This run uses the ASAP7 PDK with modified .lib files. The gates' delay, capacitance and power values were changed, so the results differ from those of the original ASAP7. The other PDK files (.lef, .gds, wire RC) are unchanged.

## src/rtl/traffic_sensor_conditioner.sv

```systemverilog
// ---------------------------------------------------------------------------
// traffic_sensor_conditioner
//
// Front end of the traffic light controller. Turns the raw, bouncing
// car-loop detector lines for road A and road B into clean sensor levels
// SA/SB for the controller.
//
// Each channel has three stages:
//   1. a two-flop synchronizer, because the detector lines are asynchronous
//      to CLK;
//   2. a debounce FSM. It accepts a level change only after DEB_CYCLES
//      consecutive synchronized samples at the new level;
//   3. an optional request latch (LATCH=1). It keeps a detection asserted
//      until the controller shows green on that road, so a car that leaves
//      the loop early is still served.
//
// Parameters
//   DEB_CYCLES  consecutive samples needed to accept a level change (2..255)
//   LATCH       1: hold SA/SB until the road's light is green; 0: plain level
//   GREEN_CODE  encoding of "green" on the controller light outputs A/B
//
// Ports
//   CLK    in   1  system clock, all state on rising edge
//   RST    in   1  asynchronous, active-low reset
//   RAW_A  in   1  raw detector, road A (asynchronous, may bounce)
//   RAW_B  in   1  raw detector, road B (asynchronous, may bounce)
//   A      in   2  controller car light, road A (latch clear)
//   B      in   2  controller car light, road B (latch clear)
//   SA     out  1  conditioned sensor, road A
//   SB     out  1  conditioned sensor, road B
//
// Debounce FSM (one instance per channel)
//   state      | meaning
//   -----------+-----------------------------------------------------------
//   ST_IDLE    | no car; waiting for a synchronized high sample
//   ST_QUAL    | high seen; counting consecutive high samples
//   ST_PRESENT | car accepted; sensor asserted
//   ST_RELEASE | low seen while present; counting consecutive low samples
//                (sensor still asserted)
// ---------------------------------------------------------------------------
module traffic_sensor_conditioner #(
    parameter int         DEB_CYCLES = 4,
    parameter bit         LATCH      = 1'b1,
    parameter logic [1:0] GREEN_CODE = 2'b10
) (
    input  logic       CLK,
    input  logic       RST,
    input  logic       RAW_A,
    input  logic       RAW_B,
    input  logic [1:0] A,
    input  logic [1:0] B,
    output logic       SA,
    output logic       SB
);

    // Counter only has to reach DEB_CYCLES-1; keep at least one bit so the
    // legal minimum of DEB_CYCLES=2 still gets a real counter.
    localparam int            CW       = (DEB_CYCLES > 2) ? $clog2(DEB_CYCLES) : 1;
    localparam logic [CW-1:0] CNT_ONE  = CW'(1);
    localparam logic [CW-1:0] CNT_LAST = CW'(DEB_CYCLES - 1);

    localparam logic [1:0] ST_IDLE    = 2'd0;
    localparam logic [1:0] ST_QUAL    = 2'd1;
    localparam logic [1:0] ST_PRESENT = 2'd2;
    localparam logic [1:0] ST_RELEASE = 2'd3;

    logic [1:0] raw_vec;
    logic [1:0] green_vec;
    logic [1:0] sense_vec;

    assign raw_vec   = {RAW_B, RAW_A};
    // Light outputs come from the controller on this same clock, so they
    // are used directly without synchronization.
    assign green_vec = {(B == GREEN_CODE), (A == GREEN_CODE)};

    assign SA = sense_vec[0];
    assign SB = sense_vec[1];

    for (genvar ch = 0; ch < 2; ch++) begin : g_ch

        logic          s1;
        logic          s2;
        logic [1:0]    state;
        logic [1:0]    state_nxt;
        logic [CW-1:0] cnt;
        logic [CW-1:0] cnt_nxt;
        logic          pend;
        logic          pend_nxt;
        logic          enter_present;
        logic          sense;
        logic          sense_nxt;

        // Two-flop synchronizer. Only s2 is allowed to reach the FSM.
        always_ff @(posedge CLK or negedge RST) begin
            if (!RST) begin
                s1 <= 1'b0;
                s2 <= 1'b0;
            end else begin
                s1 <= raw_vec[ch];
                s2 <= s1;
            end
        end

        // Entering QUAL or RELEASE already counts the first sample at the
        // new level. This is why cnt starts at 1 on those transitions.
        always_comb begin
            state_nxt = state;
            cnt_nxt   = cnt;
            case (state)
                ST_IDLE: begin
                    if (s2) begin
                        state_nxt = ST_QUAL;
                        cnt_nxt   = CNT_ONE;
                    end else begin
                        cnt_nxt   = '0;
                    end
                end
                ST_QUAL: begin
                    if (!s2) begin
                        state_nxt = ST_IDLE;
                        cnt_nxt   = '0;
                    end else if (cnt == CNT_LAST) begin
                        state_nxt = ST_PRESENT;
                        cnt_nxt   = '0;
                    end else begin
                        cnt_nxt   = cnt + CNT_ONE;
                    end
                end
                ST_PRESENT: begin
                    if (!s2) begin
                        state_nxt = ST_RELEASE;
                        cnt_nxt   = CNT_ONE;
                    end
                end
                ST_RELEASE: begin
                    if (s2) begin
                        state_nxt = ST_PRESENT;
                        cnt_nxt   = '0;
                    end else if (cnt == CNT_LAST) begin
                        state_nxt = ST_IDLE;
                        cnt_nxt   = '0;
                    end else begin
                        cnt_nxt   = cnt + CNT_ONE;
                    end
                end
                default: begin
                    state_nxt = ST_IDLE;
                    cnt_nxt   = '0;
                end
            endcase
        end

        // A return from RELEASE to PRESENT also counts as entering PRESENT.
        // A car that bounced back onto the loop re-arms its request.
        assign enter_present = (state_nxt == ST_PRESENT) && (state != ST_PRESENT);

        // Green on this road clears the request even on the edge that would
        // set it: the car is being served already.
        always_comb begin
            pend_nxt = 1'b0;
            if (LATCH) begin
                if (green_vec[ch]) begin
                    pend_nxt = 1'b0;
                end else if (enter_present) begin
                    pend_nxt = 1'b1;
                end else begin
                    pend_nxt = pend;
                end
            end
        end

        // The sensor output is built from next-state values, so it changes
        // on the same edge as the FSM. It stays registered, so there is no
        // combinational path from the detector line.
        assign sense_nxt = (state_nxt == ST_PRESENT) ||
                           (state_nxt == ST_RELEASE) ||
                           pend_nxt;

        always_ff @(posedge CLK or negedge RST) begin
            if (!RST) begin
                state <= ST_IDLE;
                cnt   <= '0;
                pend  <= 1'b0;
                sense <= 1'b0;
            end else begin
                state <= state_nxt;
                cnt   <= cnt_nxt;
                pend  <= pend_nxt;
                sense <= sense_nxt;
            end
        end

        assign sense_vec[ch] = sense;

    end

endmodule

```

## config.mk

```make
export PLATFORM = asap7
export DESIGN_NAME = traffic_sensor_conditioner
export DESIGN_NICKNAME = d
export VERILOG_FILES = /design/src/rtl/traffic_sensor_conditioner.sv
export SDC_FILE = /design/constraint.sdc
export NUM_CORES = 1
export LEC_CHECK = 0
export BC_NLDM_LIB_FILES = /design/modified/asap7sc7p5t_AO_RVT_FF_nldm_211120.lib /design/modified/asap7sc7p5t_INVBUF_RVT_FF_nldm_220122.lib /design/modified/asap7sc7p5t_OA_RVT_FF_nldm_211120.lib /design/modified/asap7sc7p5t_SIMPLE_RVT_FF_nldm_211120.lib /design/modified/asap7sc7p5t_SEQ_RVT_FF_nldm_220123.lib
export BUFFER_PORTS_ARGS = -buffer_cell BUFx3_ASAP7_75t_R
export CAP_MARGIN = 10
export CORE_UTILIZATION = 59
export CORNER = BC
export CTS_CLUSTER_DIAMETER = 25
export DETAILED_ROUTE_END_ITERATION = 8
export PLACE_DENSITY_LB_ADDON = 0.2
export SLEW_MARGIN = 10
export SYNTH_ARGS = -nofsm -noshare
export SYNTH_HDL_FRONTEND = slang
export SYNTH_SLANG_ARGS = --single-unit
```

## constraint.sdc

```tcl
# times in ps, capacitances in fF
create_clock -name CLK -period 580 [get_ports CLK]
set_clock_uncertainty 20 [all_clocks]
set_input_delay 145 -clock CLK [delete_from_list [all_inputs] [get_ports CLK]]
set_output_delay 145 -clock CLK [all_outputs]
set_load 10 [all_outputs]
```

## asap7_excerpts/config.mk

```make
# Excerpt of asap7/config.mk
# The design's config.mk overrides what is set with ?=.
export DONT_USE_CELLS          = *x1p*_ASAP7* *xp*_ASAP7*
export DONT_USE_CELLS          += SDF* ICG*
export IO_PLACER_H             ?= M4
export IO_PLACER_V             ?= M5
export MIN_ROUTING_LAYER       ?= M2
export MIN_CLK_ROUTING_LAYER   ?= M4
export MAX_ROUTING_LAYER       ?= M7
```

## asap7_excerpts/tech.lef

```lef
# Excerpt of asap7/lef/asap7_tech_1x_201209.lef
LAYER M2
  TYPE ROUTING ;
  DIRECTION HORIZONTAL ;
  WIDTH 0.018 ;
  PITCH 0.045 0.036 ;
END M2
LAYER M3
  TYPE ROUTING ;
  DIRECTION VERTICAL ;
  PITCH 0.036 ;
  WIDTH 0.018 ;
END M3
LAYER M4
  TYPE ROUTING ;
  DIRECTION HORIZONTAL ;
  PITCH 0.048 ;
  WIDTH 0.024 ;
END M4
LAYER M5
  TYPE ROUTING ;
  DIRECTION VERTICAL ;
  PITCH 0.048 ;
  WIDTH 0.024 ;
END M5
LAYER M6
  TYPE ROUTING ;
  DIRECTION HORIZONTAL ;
  PITCH 0.064 ;
  WIDTH 0.032 ;
END M6
LAYER M7
  TYPE ROUTING ;
  DIRECTION VERTICAL ;
  PITCH 0.064 ;
  WIDTH 0.032 ;
  TYPE ROUTING ;
  DIRECTION VERTICAL ;
END M7
# Excerpt of asap7/lef/asap7sc7p5t_28_R_1x_220121a.lef
SITE asap7sc7p5t
  CLASS CORE ;
  SIZE 0.054 BY 0.270 ;
END asap7sc7p5t
```

## asap7_excerpts/setRC.tcl

```tcl
# Excerpt of asap7/setRC.tcl
# kohm/um and fF/um, for estimates until the routed wires are extracted.
set_layer_rc -layer M2 -resistance 4.62311E-02 -capacitance 1.84542E-01
set_layer_rc -layer M3 -resistance 3.63251E-02 -capacitance 1.53955E-01
set_layer_rc -layer M4 -resistance 2.03083E-02 -capacitance 1.89434E-01
set_layer_rc -layer M5 -resistance 1.93005E-02 -capacitance 1.71593E-01
set_layer_rc -layer M6 -resistance 1.18619E-02 -capacitance 1.76146E-01
set_layer_rc -layer M7 -resistance 1.25311E-02 -capacitance 1.47030E-01
set_wire_rc -signal -resistance 3.23151E-02 -capacitance 1.73323E-01
set_wire_rc -clock -resistance 5.13971E-02 -capacitance 1.44549E-01
```

## asap7_excerpts/modified/cells.lib

```liberty
/* modified .lib (not the original values) */
/* Excerpt of the modified library that the flow read. It holds, for a selection of cell families,
   the type with the most instances after synthesis (run 1). Some cells of the worst setup path
   after layout (run 1) are included. Delay tables are given for some arcs of that path, cut to the
   rows and columns near its slews and loads. Further tables are examples, with their first few
   index points only. All files have the units and conditions of the first. Everything else is left
   out. */
/* /design/modified/asap7sc7p5t_AO_RVT_FF_nldm_211120.lib (modified) */
library (asap7sc7p5t_AO_RVT_FF_nldm_211120) {
  delay_model : table_lookup;
  capacitive_load_unit (1,ff);
  leakage_power_unit : "1pW";
  time_unit : "1ps";
  voltage_unit : "1V";
  nom_voltage : 0.77;
  lu_table_template (delay_template_7x7_x1) {
    variable_1 : input_net_transition;
    variable_2 : total_output_net_capacitance;
  }
  power_lut_template (power_template_7x7_x1) {
    variable_1 : input_transition_time;
    variable_2 : total_output_net_capacitance;
  }
  cell (AO21x1_ASAP7_75t_R) {
    area : 0.08748;
    leakage_power () {
      value : 40.1874;
    }
    pin (Y) {
      direction : output;
      function : "(A1 * A2) + (B)";
      max_capacitance : 46.08;
      timing () {
        related_pin : "A1";
        timing_sense : positive_unate;
        timing_type : combinational;
        cell_rise (delay_template_7x7_x1) {
          index_1 ("5, 10");
          index_2 ("0.72, 1.44");
          values ( \
            "12.4286, 14.7214", \
            "13.3135, 15.6101" \
          );
        }
      }
      internal_power () {
        related_pin : "B";
        when : "(!A1 * !A2)";
        rise_power (power_template_7x7_x1) {
          index_1 ("5, 10, 20");
          index_2 ("0.72, 1.44");
          values ( \
            "0.0772291, 0.0808623", \
            "0.0735208, 0.0765105", \
            "0.0713496, 0.0740596" \
          );
        }
      }
    }
    pin (A1) {
      direction : input;
      capacitance : 0.706809;
    }
    pin (A2) {
      direction : input;
      capacitance : 0.722957;
    }
    pin (B) {
      direction : input;
      capacitance : 0.723288;
    }
  }
}
/* /design/modified/asap7sc7p5t_INVBUF_RVT_FF_nldm_220122.lib (modified) */
library (asap7sc7p5t_INVBUF_RVT_FF_nldm_211120) {
  lu_table_template (delay_template_7x7_x1) {
    variable_1 : input_net_transition;
    variable_2 : total_output_net_capacitance;
  }
  cell (BUFx3_ASAP7_75t_R) {
    area : 0.08748;
    pin (Y) {
      direction : output;
      function : "A";
      max_capacitance : 92.16;
      timing () {
        related_pin : "A";
        timing_sense : positive_unate;
        timing_type : combinational;
        cell_rise (delay_template_7x7_x1) {
          index_1 ("5, 10, 20, 40");
          index_2 ("2.88, 5.76, 11.52, 23.04");
          values ( \
            "14.4651, 17.6237, 23.4167, 34.6247", \
            "16.1076, 19.2542, 25.0389, 36.2485", \
            "19.0696, 22.2299, 27.9678, 39.181", \
            "23.0301, 26.2259, 32.0644, 43.228" \
          );
        }
      }
    }
    pin (A) {
      direction : input;
      capacitance : 0.839151;
    }
  }
  cell (INVx1_ASAP7_75t_R) {
    area : 0.04374;
    leakage_power () {
      value : 25.1145;
    }
    pin (Y) {
      direction : output;
      function : "!A";
      max_capacitance : 46.08;
      timing () {
        related_pin : "A";
        timing_sense : negative_unate;
        timing_type : combinational;
        cell_rise (delay_template_7x7_x1) {
          index_1 ("5, 10, 20");
          index_2 ("0.72, 1.44, 2.88");
          values ( \
            "7.67061, 10.5873, 16.2985", \
            "9.85347, 13.0709, 18.7564", \
            "12.9426, 17.2164, 23.9507" \
          );
        }
      }
    }
    pin (A) {
      direction : input;
      capacitance : 0.74525;
    }
  }
}
/* /design/modified/asap7sc7p5t_SIMPLE_RVT_FF_nldm_211120.lib (modified) */
library (asap7sc7p5t_SIMPLE_RVT_FF_nldm_250407) {
  lu_table_template (delay_template_7x7) {
    variable_1 : input_net_transition;
    variable_2 : total_output_net_capacitance;
  }
  power_lut_template (power_template_7x7) {
    variable_1 : input_transition_time;
    variable_2 : total_output_net_capacitance;
  }
  cell (AND2x4_ASAP7_75t_R) {
    area : 0.1458;
    cell_leakage_power : 133.432;
    leakage_power () {
      value : 133.432;
    }
    pin (Y) {
      direction : output;
      function : "(A * B)";
      max_capacitance : 184.32;
      timing () {
        related_pin : "A";
        timing_sense : positive_unate;
        timing_type : combinational;
        cell_rise (delay_template_7x7) {
          index_1 ("5, 10, 20");
          index_2 ("2.88, 5.76, 11.52");
          values ( \
            "22.3714, 26.319, 33.1329", \
            "23.9114, 27.8598, 34.6769", \
            "26.5999, 30.5716, 37.4378" \
          );
        }
      }
    }
    pin (A) {
      direction : input;
      capacitance : 1.3201;
    }
    pin (B) {
      direction : input;
      capacitance : 1.27214;
    }
  }
  cell (NAND2x1_ASAP7_75t_R) {
    area : 0.08748;
    cell_leakage_power : 39.4323;
    leakage_power () {
      value : 39.4323;
    }
    pin (Y) {
      direction : output;
      function : "(!A) + (!B)";
      max_capacitance : 46.08;
      timing () {
        related_pin : "A";
        timing_sense : negative_unate;
        timing_type : combinational;
        cell_rise (delay_template_7x7) {
          index_1 ("5, 10");
          index_2 ("0.72, 1.44, 2.88");
          values ( \
            "9.84877, 12.3916, 17.3346", \
            "11.9304, 14.4884, 19.465" \
          );
        }
      }
    }
    pin (A) {
      direction : input;
      capacitance : 1.33794;
    }
    pin (B) {
      direction : input;
      capacitance : 1.33988;
    }
  }
  cell (NOR2x1_ASAP7_75t_R) {
    area : 0.08748;
    cell_leakage_power : 31.6523;
    leakage_power () {
      value : 31.6523;
    }
    pin (Y) {
      direction : output;
      function : "(!A * !B)";
      max_capacitance : 46.08;
      timing () {
        related_pin : "A";
        timing_sense : negative_unate;
        timing_type : combinational;
        cell_rise (delay_template_7x7) {
          index_1 ("5, 10, 20");
          index_2 ("0.72, 1.44, 2.88");
          values ( \
            "6.52121, 8.33682, 11.8879", \
            "7.69256, 9.56612, 13.135", \
            "9.20163, 11.4354, 15.401" \
          );
        }
      }
      internal_power () {
        related_pin : "B";
        rise_power (power_template_7x7) {
          index_1 ("5, 10");
          index_2 ("0.72, 1.44, 2.88");
          values ( \
            "0.565294, 0.578358, 0.588865", \
            "0.550769, 0.561603, 0.57588" \
          );
        }
      }
    }
    pin (A) {
      direction : input;
      capacitance : 1.39448;
    }
    pin (B) {
      direction : input;
      capacitance : 1.41336;
    }
  }
  cell (OR2x2_ASAP7_75t_R) {
    area : 0.08748;
    cell_leakage_power : 70.4873;
    leakage_power () {
      value : 70.4873;
    }
    pin (Y) {
      direction : output;
      function : "(A) + (B)";
      max_capacitance : 92.16;
      timing () {
        related_pin : "A";
        timing_sense : positive_unate;
        timing_type : combinational;
        cell_rise (delay_template_7x7) {
          index_1 ("5, 10");
          index_2 ("1.44, 2.88");
          values ( \
            "20.8542, 24.2929", \
            "23.1328, 26.5627" \
          );
        }
      }
    }
    pin (A) {
      direction : input;
      capacitance : 0.746355;
    }
    pin (B) {
      direction : input;
      capacitance : 0.743655;
    }
  }
  cell (TIEHIx1_ASAP7_75t_R) {
    area : 0.04374;
    cell_leakage_power : 0.812955;
    leakage_power () {
      value : 0.812955;
    }
    pin (H) {
      direction : output;
      function : "1";
    }
  }
  cell (XNOR2x2_ASAP7_75t_R) {
    area : 0.16038;
    cell_leakage_power : 84.9008;
    leakage_power () {
      value : 84.9008;
    }
    pin (Y) {
      direction : output;
      function : "(A * B) + (!A * !B)";
      max_capacitance : 92.16;
      timing () {
        related_pin : "A";
        timing_sense : non_unate;
        timing_type : combinational;
        cell_rise (delay_template_7x7) {
          index_1 ("5, 10, 20");
          index_2 ("1.44, 2.88");
          values ( \
            "29.0294, 32.2038", \
            "30.647, 33.8289", \
            "33.4781, 36.6559" \
          );
        }
      }
    }
    pin (A) {
      direction : input;
      capacitance : 1.40691;
    }
    pin (B) {
      direction : input;
      capacitance : 1.31864;
    }
  }
}
/* /design/modified/asap7sc7p5t_SEQ_RVT_FF_nldm_220123.lib (modified) */
library (asap7sc7p5t_SEQ_RVT_FF_nldm_220123) {
  lu_table_template (delay_template_7x7) {
    variable_1 : input_net_transition;
    variable_2 : total_output_net_capacitance;
  }
  power_lut_template (passive_power_template_7x1) {
    variable_1 : input_transition_time;
  }
  cell (DFFASRHQNx1_ASAP7_75t_R) {
    area : 0.37908;
    leakage_power () {
      value : 93.4288;
    }
    pin (QN) {
      direction : output;
      function : "IQN";
      max_capacitance : 46.08;
      timing () {
        related_pin : "CLK";
        timing_sense : non_unate;
        timing_type : rising_edge;
        cell_fall (delay_template_7x7) {
          index_1 ("10, 20, 40");
          index_2 ("0.72, 1.44");
          values ( \
            "48.7099, 53.7317", \
            "52.2967, 57.3106", \
            "57.6088, 62.6185" \
          );
        }
      }
    }
    pin (CLK) {
      direction : input;
      capacitance : 0.432711;
      internal_power () {
        when : "(!D * !RESETN * !SETN * !QN)";
        rise_power (passive_power_template_7x1) {
          index_1 ("5, 10, 20");
          values ( \
            "0.210735, 0.207686, 0.204732" \
          );
        }
      }
    }
    pin (D) {
      direction : input;
      capacitance : 0.536149;
    }
    pin (RESETN) {
      direction : input;
      capacitance : 0.690502;
    }
    pin (SETN) {
      direction : input;
      capacitance : 1.00144;
    }
    ff (IQN,IQNN) {
      clear : "!SETN";
      clocked_on : "CLK";
      next_state : "!D";
      preset : "!RESETN";
    }
  }
}
```

Results with the modified .lib:
Word level (Yosys, flattened, before mapping)
Cells that the tools add are included.

Add/sub/neg operators: 2. Multipliers: 0. Divide/modulo/power cells: 0. $lt $le $gt $ge: 0. Equal/unequal tests: 18. Shift-type cells: 0. Multiplexer cells: 30. Bitwise gates (word level): 0. Reduce and logical (&&, ||, !) cells: 8.

Operators with widths (number): 2-to-1 mux 2 bit (20); one-hot mux 2 bit (4 select lines) (4); == test 2 bit, second input constant (12); inequality test 2 bit, second input constant (4); 2-to-1 mux 1 bit (6); adder 2 x 1 -> 2 bit, second input constant (2); == test 2 x 1 -> 1 bit, second input constant (2); logical NOT 2 bit (2); logical OR 1 bit (4); logical AND 1 bit (2).

Bits in registers: 16. Bits in latches: 0. Bits in writable memories: 0. Bits in read-only memories: 0. Input bits: 8. Word-level logic and storage cells: 70. Memories: 0.

Depth between registers and ports, before layout
Gate-level depths: netlist (run 1).

Depth after elaboration: 9. Mapped depth: 3. Depth with buffers taken out: 3.

Worst setup path before layout (run 1)
OpenSTA, ideal clock, no wires.

Kind: flip-flop to output port. Start point: reg g_ch[0].sense (netlist: SA). End point: out SA. Arrival time: 96.0 ps. Required time: 415.0 ps. Path slack: 319.0 ps. Stages on the path, launching flop included: 2. Cells stage by stage: DFFASRHQNx1 -> INVx1.

RTL lines: from (decl) (line 90) `logic sense;`; from (signal assigned) (line 189) `sense <= sense_nxt;`; to (decl) (line 52) `output logic SA,`.

No word-level cell between the ends.

Worst setup path in the final report (run 1)
Start point: reg g_ch[0].sense (netlist: SA). End point: out SA.

No word-level cell between the ends.

The excerpt's cells in the synthesized netlist (run 1)
Cells by type: DFFASRHQNx1 (number 16, area 6.065 um2); INVx1 (number 10, area 0.437 um2); AO21x1 (number 6, area 0.525 um2); NOR2x1 (number 6, area 0.525 um2); OR2x2 (number 3, area 0.262 um2); XNOR2x2 (number 2, area 0.321 um2); AND2x4 (number 2, area 0.292 um2); NAND2x1 (number 2, area 0.175 um2); TIEHIx1 (number 1, area 0.044 um2); other types (7) (number 15, area 1.808 um2); total (number 63, area 10.454 um2).

Cell delays on the worst setup path of the routed design (run 1)
Loads are pin plus wire capacitance. Wire resistance can move a delay away from a plain table lookup.

Kind: flip-flop to output port. Clock arrival at the launching flip-flop: 34.4 ps.

Arc by arc: DFFASRHQNx1 (pins CLK -> QN, edge in and out rise -> fall, input wire delay 0.0 ps, slew at the input 19.6 ps, output load 0.76 fF, arc delay 52.4 ps); INVx1 (pins A -> Y, edge in and out fall -> rise, input wire delay 0.0 ps, slew at the input 18.4 ps, output load 0.97 fF, arc delay 13.8 ps); BUFx3 (pins A -> Y, edge in and out rise -> rise, input wire delay 0.1 ps, slew at the input 16.3 ps, output load 10.17 fF, arc delay 25.1 ps).

Arrival time: 126.8 ps. Required time: 415.0 ps. Path slack: 288.2 ps.

Results with the modified .lib:
==> results.tsv, run 1 <==
metric	value	unit
outcome	finished, final reports clean	
cts_sinks	16	
synth_seq_cells	16	
die_w	6.209	um
fp-row-count	15	
cts_hold_buf	0	
synth_area_leaders	DFFASRHQNx1 (58%), AO21x1 (5.0%), NOR2x1 (5.0%)	
fp.dieH	6.209	um
netlist_instances	63	
synth_area_leader_cell	DFFASRHQNx1	
cts_root_buf	BUFx2	
finalHoldViolations	0	
path_max_fanout	1	
fmax	3.427	GHz
synth_warnings	1	
io_buffers	9	
p_clk_share	13.9	%
crit_arrival	127	ps
p_comb_share	42.1	%
syn_to_final_growth	25.38	%
grt_overflow	0	
slew_headroom	81.22	%
dr.pass1.iters	1	
endpoint_kind	output port	
drive_gt1_share	29.67	%
route.vias.total	617	
p_int	72.24	uW
period_minus_slack	291.8	ps
post-cts-setup-buffers	0	
crit_type	reg2out	
wl_per_cell	1.099	um
fin_tns_setup	0	ps
initial_utilization	62.08	%
nFillCells	71	
ff2ff_path_depth	3	
p_sw	67.22	uW
seq_area_frac_synth	58.02	%
cap_violations	0	
multi_input_area	3.907	sq um
dp.cells	117	
grtUsageTotal	5.275	%
yosysUniqueCellTypes	16	
coreArea	16.84	sq um
holdCritPathClass	reg2reg	
clkSlewWorstSetupHoldPaths	20	ps
endpoint	SA	
final_cell_mix	DFFASRHQNx1 (16), TIEHIx1 (16), INVx1 (10)	
cts_made_buffers	3	
drc	0	
syn_area	10.45	sq um
rrSetupSlack	361	ps
grt_max_degree	17	
powerDensity	10640	nW/um^2
io_pins	10	
first_global_vias	609	
postSynthAreaPerCell	0.1659	sq um
htreeDepth	1	
n_antenna_cell	0	
viasPerCell	5.099	
drtIter0Drc	0	
max_slew.worst_pin.slew	60.08	ps
finalSetupViolCount	0	
yosysTopAreaCellShare	58.02	%
min_period_over_period	50.31	%
register_area	6.065	sq um
rsz0062_at_grt	false	
fin_cells	121	
routabilityCongestion	0.4714	
clock_latency	35	ps
ir_drop	3.505	mV
critPathLaunch	SA	
wirelength	133	um
rr_startpoint	g_ch[0].state[0]	
fin_util	77.84	%
finalNetCount	100	
maxSlewViolCount	0	
p_sw_share	48.20	%
cts_resized	0	
cts_tree	done	
ant_nets	0	
critPathLaunchType	flip-flop	
dieArea	38.55	sq um
leakagePower	0.003382	uW
required	415	ps
seqPwrFrac	44.0	%
grt_pass1_wl	236	um
reg2reg_to	g_ch[0].state[1]	
dp.final_hpwl	107.8	um
clock_path_buffers	2	
flip-flops by register name (all words and copies together) (netlist names):
| name | flops |
|---|---|
| SA | 1 |
| SB | 1 |
| g_ch.cnt | 4 |
| g_ch.pend | 2 |
| g_ch.s1 | 2 |
| g_ch.s2 | 2 |
| g_ch.state | 4 |
layout make-up:
class,count,area share [%]
Sequential cell,16,46.27
Tap cell,30,6.674
Clock buffer,4,2.558
Multi-Input combinational cell,36,29.81
Inverter,10,3.337
Timing Repair Buffer,9,6.007
Tie cell,16,5.339
per-stage QoR:
step                hold WS, ps  setup WS (ps)  power (uW)  instance area [sq um]
floorplan                 21.86          319.0       110.4                  11.11
global placement          21.95          330.7       118.9                  12.77
detailed placement        23.26          329.7       120.8                  12.77
CTS                       23.03          287.3       139.9                  13.11
global route              22.30          283.8       144.9                  13.11
finish                    22.07          288.2       139.5                  13.11
how the worst min path moves through the flow:
stage	startpoint	to	slack (ps)	cells past startpoint
final	g_ch[1].s1	g_ch[1].s2	22	1
after global routing	g_ch[1].s1	g_ch[1].s2	22	1
after CTS	g_ch[1].s1	g_ch[1].s2	23	1
after detailed placement	g_ch[0].s1	g_ch[0].s2	23	1
after global placement	g_ch[1].s1	g_ch[1].s2	22	1
after floorplan	g_ch[0].s1	g_ch[0].s2	22	1
worst max-delay path: stages (launching register included):
cell	delay [ps]
DFFASRHQNx1	52
INVx1	14
BUFx3	25
synth_stat cells (all sizes together):
master and n:
XOR2 2, NOR2 6, INV 10, OR3 2, OR2 4, DFFASRHQN 16
AND2 4, NAND2 2, AOI22 2, XNOR2 2, AO32 2, TIEHI 1
AO21 6, AOI21 4
per-layer routing:
metal	share of wire [%]	wire, um	global-route usage, %
M3	52	69	10.53
M2	31	41	9.957
M4	12	16	3.162
M6	0	0	0
M7	0	0	0
M5	3.8	5	2.401
power by group through the flow:
stage | Sequential, uW | Combinational [uW] | Clock [uW]
2_1_floorplan | 59.9 | 50.4 | 0
3_3_place_gp | 61.7 | 57.3 | 0
3_5_place_dp | 62.1 | 58.7 | 0
4_1_cts | 61.3 | 58.9 | 19.7
5_1_grt | 62.4 | 61.3 | 21.2
6_report | 61.3 | 58.8 | 19.4
logic make-up after synthesis:
kind of cell / count (synthesis) / share of synthesized area, %
buffers and inverters: 10 / 4.184
XOR/XNOR: 4 / 6.137
AO/OA/AOI/OAI: 14 / 14.50
AND/OR/NAND/NOR: 18 / 16.74
other: 1 / 0.4184
flip-flops: 16 / 58.02
(Power assumes the default switching activity.)
==> inputs of run 2 (changes only) <==
--- a/config.mk
+++ b/config.mk
@@ -8,7 +8,7 @@
 export BC_NLDM_LIB_FILES = /design/modified/asap7sc7p5t_AO_RVT_FF_nldm_211120.lib /design/modified/asap7sc7p5t_INVBUF_RVT_FF_nldm_220122.lib /design/modified/asap7sc7p5t_OA_RVT_FF_nldm_211120.lib /design/modified/asap7sc7p5t_SIMPLE_RVT_FF_nldm_211120.lib /design/modified/asap7sc7p5t_SEQ_RVT_FF_nldm_220123.lib
 export BUFFER_PORTS_ARGS = -buffer_cell BUFx3_ASAP7_75t_R
 export CAP_MARGIN = 10
-export CORE_UTILIZATION = 59
+export CORE_UTILIZATION = 55
 export CORNER = BC
 export CTS_CLUSTER_DIAMETER = 25
 export DETAILED_ROUTE_END_ITERATION = 8
==> constraint.sdc (replaced) <==
# times in ps, capacitances in fF
create_clock -name CLK -period 285 [get_ports CLK]
set_clock_uncertainty 20 [all_clocks]
set_input_delay 71.25 -clock CLK [delete_from_list [all_inputs] [get_ports CLK]]
set_output_delay 71.25 -clock CLK [all_outputs]
set_load 10 [all_outputs]
Results with the modified .lib:
==> results.tsv, run 2 (synthesis gave the netlist of run 1 again) <==
metric	value	unit
outcome	finished, final reports clean	
clock_latency	34	ps
cts_made_buffers	3	
dr.pass1.iters	2	
final_cell_mix	DFFASRHQNx1 (16), TIEHIx1 (16), INVx1 (10)	
rsz0062_at_grt	false	
critPathLaunchType	flip-flop	
dp.final_hpwl	102.7	um
fp-row-count	15	
cts_resized	0	
dieArea	40.44	sq um
maxSlewViolCount	0	
cts_hold_buf	0	
post-cts-setup-buffers	0	
crit_arrival	127	ps
finalHoldViolations	0	
required	194	ps
fp.dieH	6.359	um
clkSlewWorstSetupHoldPaths	19	ps
fin_tns_setup	0	ps
io_buffers	9	
drc	0	
cts_sinks	16	
path_max_fanout	1	
stdcell_area	12.99	sq um
drtIter0Drc	8	
viasPerCell	4.892	
holdCritPathClass	in2async	
seqPwrFrac	45.1	%
wl_per_cell	1.058	um
fmax	4.582	GHz
first_global_vias	568	
place_ws	69.76	ps
ir_drop	5.601	mV
multi_input_area	3.907	sq um
grt_overflow	0	
syn_to_final_growth	24.27	%
finalSetupViolCount	0	
grt_pass1_wl	226	um
finalNetCount	100	
powerDensity	21150	nW/um^2
cts_root_buf	BUFx2	
io_pins	10	
grt_max_degree	17	
wl_m2	51	um
p_sw_share	48.85	%
register_area	6.065	sq um
initial_utilization	59.75	%
wl_m4	10	um
max_slew.worst_pin.slew	58.64	ps
nFillCells	88	
p_comb_share	43.3	%
route.vias.total	587	
largestRegisters	g_ch.cnt: 4 flops, g_ch.state: 4 flops	
slew_headroom	81.67	%
p_int	140.5	uW
ant_nets	0	
leakagePower	0.003328	uW
crit_type	reg2out	
clock_path_buffers	2	
p_sw	134.2	uW
n_antenna_cell	0	
drive_gt1_share	28.89	%
min_period_over_period	76.58	%
finalPower	274.7	uW
die_w	6.359	um
endpoint_kind	output port	
grtUsageTotal	4.704	%
coreArea	17.50	sq um
htreeDepth	1	
post_dp_cell_area	12.77	sq um
dr_wl_m3	56	um
cts_tree	done	
p_clk_share	11.5	%
period_minus_slack	218.2	ps
cap_violations	0	
wirelength	127	um
fin_ws	66.75	ps
routabilityCongestion	0.5028	
[run 2: cell count changes in the layout (fill, tap and decap cells not counted)]
cell	change
BUFx5	-1
[run 2: cell type report]
class	count	share of cell area, %
repair buffers	9	6.061
flip-flops and latches	16	46.69
multi-input cells	36	30.08
clock buffers	3	1.683
inverters	10	3.367
well taps	30	6.734
tie cells	16	5.387
[run 2: worst paths after layout]
| kind | startpoint | end | slack, ps | depth (start not counted) |
|---|---|---|---|---|
| setup / recovery | SB | SB | 67 | 2 |
| hold / removal | RST | g_ch[0].state[0] | 7 | 1 |
| setup reg to reg | g_ch[0].state[0] | g_ch[0].state[1] | 68 | 3 |
| hold reg to reg | g_ch[0].s1 | g_ch[0].s2 | 23 | 1 |
| max in group asynchronous | RST | SB | 224 | 1 |
| min in group CLK | RAW_A | g_ch[0].s1 | 9 | 1 |
[run 2: stage by stage]
stage	hold slack, ps	util (%)	instances
final	7.035	74.25	120
after CTS	7.093	74.25	120
after floorplan	21.86	-	78
after global routing	5.596	74.25	120
after detailed placement	23.57	73.00	117
after global placement	22.11	73.00	117
[run 2: power groups by stage]
stage                     logic, uW  clock network, uW  registers [uW]
after global placement          118                  0             125
after CTS                       120               32.8             124
final                           119               31.7             124
after global routing            125               35.8             127
after floorplan                 103                  0             122
after detailed placement        120                  0             126
[run 2: critical path, stage by stage, from the launching register on]
cell         delay [ps]
DFFASRHQNx1          53
INVx1                14
BUFx3                25
[run 2: metal layers]
metal	track usage, %	vias up	part of all wire (%)
M7	0	-	0
M6	0	0	0
M5	3.477	0	6.3
M4	2.887	9	7.9
M3	7.292	21	44
M2	10.11	319	40
M1	-	238	-
==> inputs of run 3 (changes only) <==
==> constraint.sdc (replaced) <==
# times in ps, capacitances in fF
create_clock -name CLK -period 210 [get_ports CLK]
set_clock_uncertainty 20 [all_clocks]
set_input_delay 52.5 -clock CLK [delete_from_list [all_inputs] [get_ports CLK]]
set_output_delay 52.5 -clock CLK [all_outputs]
set_load 10 [all_outputs]
Results with the modified .lib:
==> results.tsv, run 3 (synthesis gave the netlist of run 1 again) <==
metric	value	unit
critPathLaunch	g_ch[1].cnt[1]	
p_sw	191.6	uW
fin_tns_setup	0	ps
maxSlewViolCount	0	
clock_path_buffers	2	
min_period_over_period	95.67	%
viasPerCell	4.862	
rr_startpoint	g_ch[1].cnt[1]	
ant_nets	0	
dieArea	40.44	sq um
coreArea	17.50	sq um
io_buffers	9	
required	208	ps
cts_root_buf	BUFx2	
finalSetupViolCount	0	
cap_violations	0	
htreeDepth	1	
fin_util	78.83	%
syn_to_final_growth	31.94	%
cts_made_buffers	3	
p_sw_share	48.38	%
stdcell_area	13.79	sq um
route.vias.total	632	
p_comb_share	51.7	%
rrSetupSlack	9	ps
ff2ff_path_depth	3	
p_clk_share	10.9	%
initial_utilization	59.75	%
crit_arrival	199	ps
drc	0	
p_int	204.4	uW
finalNetCount	110	
seqPwrFrac	37.4	%
fin_hold_ws	1.687	ps
rsz0062_at_grt	false	
routabilityCongestion	0.4598	
wl_per_cell	1.100	um
reg2reg_to	g_ch[1].state[1]	
post_dp_cell_area	13.21	sq um
finalHoldViolations	0	
dp.final_hpwl	112.2	um
ir_drop	8.400	mV
clkSlewWorstSetupHoldPaths	19	ps
fp-row-count	15	
first_global_vias	603	
cts_tree	done	
path_max_fanout	4	
holdCritPathClass	in2async	
die_w	6.359	um
leakagePower	0.003661	uW
cts_sinks	16	
io_pins	10	
endpoint	g_ch[1].state[1]	
crit_type	reg2reg	
n_antenna_cell	0	
grt_overflow	0	
fmax	4.977	GHz
max_slew.worst_pin.slew	59.66	ps
grt_pass1_wl	242	um
fp.dieH	6.359	um
largestRegisters	g_ch.cnt: 4 flops, g_ch.state: 4 flops	
period_minus_slack	200.9	ps
clock_latency	34	ps
drive_gt1_share	36.00	%
dr.pass1.iters	2	
grtUsageTotal	4.882	%
slew_headroom	81.36	%
powerDensity	28710	nW/um^2
nFillCells	75	
wirelength	143	um
drtIter0Drc	8	
outcome	finished, final reports clean	
final_cell_mix	DFFASRHQNx1 (16), TIEHIx1 (16), BUFx3 (14)	
endpoint_kind	flip-flop	
grt_max_degree	17	
critPathLaunchType	flip-flop	
## run 3: cell types whose count changed in the layout (fill, tap and decap cells not counted), sizes merged
cell and delta:
BUF +10
## run 3: layout make-up
class	count	area [sq um]	share of cell area, %
flip-flops and latches	16	6.065	43.97
multi-input cells	36	3.907	28.33
repair buffers	19	1.589	11.52
well taps	30	0.8748	6.342
tie cells	16	0.6998	5.074
inverters	10	0.4374	3.171
clock buffers	3	0.2187	1.586
## run 3: critical path, stage by stage, from the launching register on
cell,delay (ps)
DFFASRHQNx1,65
OR3x2,49
NAND2x1,20
AND2x4,30
## run 3: worst min path at each step
stage / start / slack, ps / endpoint / cells past startpoint
3_5_place_dp: g_ch[0].s1 / 23 / g_ch[0].s2 / 1
5_1_grt: RST / 0.8 / g_ch[0].cnt[0] / 2
4_1_cts: RST / 2 / g_ch[0].cnt[0] / 2
3_3_place_gp: g_ch[1].s1 / 22 / g_ch[1].s2 / 1
6_report: RST / 2 / g_ch[0].cnt[0] / 2
2_1_floorplan: RST / 11 / SA / 0
## run 3: routing by layer
layer | wire [um] | GRT usage, % | vias to the layer above
M2 | 50 | 8.944 | 337
M1 | - | - | 258
M7 | 0 | 0 | -
M6 | 0 | 0 | 0
M4 | 11 | 2.577 | 9
M3 | 73 | 9.775 | 28
M5 | 8 | 2.740 | 0
## run 3: power by group through the flow
stage	Clock [uW]	Combinational, uW	Sequential (uW)
6_report	43.2	205	148
5_1_grt	47.1	213	151
4_1_cts	44.4	204	148
3_5_place_dp	0	202	150
3_3_place_gp	0	199	149
2_1_floorplan	0	139	166
## run 3: timing repair
action,4_1_cts,5_1_grt
setup buffers,0,0
hold endpoints to repair,20,0
hold buffers,5,0
gates resized for setup,0,0
## run 3: through the flow
stage          std cells  worst slack (ps)  power, uW
2_1_floorplan         78            0.3618      304.8
3_3_place_gp         122             15.42      347.9
3_5_place_dp         122             13.63      352.5
4_1_cts              130             9.295      397.2
5_1_grt              130             5.270      410.9
6_report             130             9.083      396.0
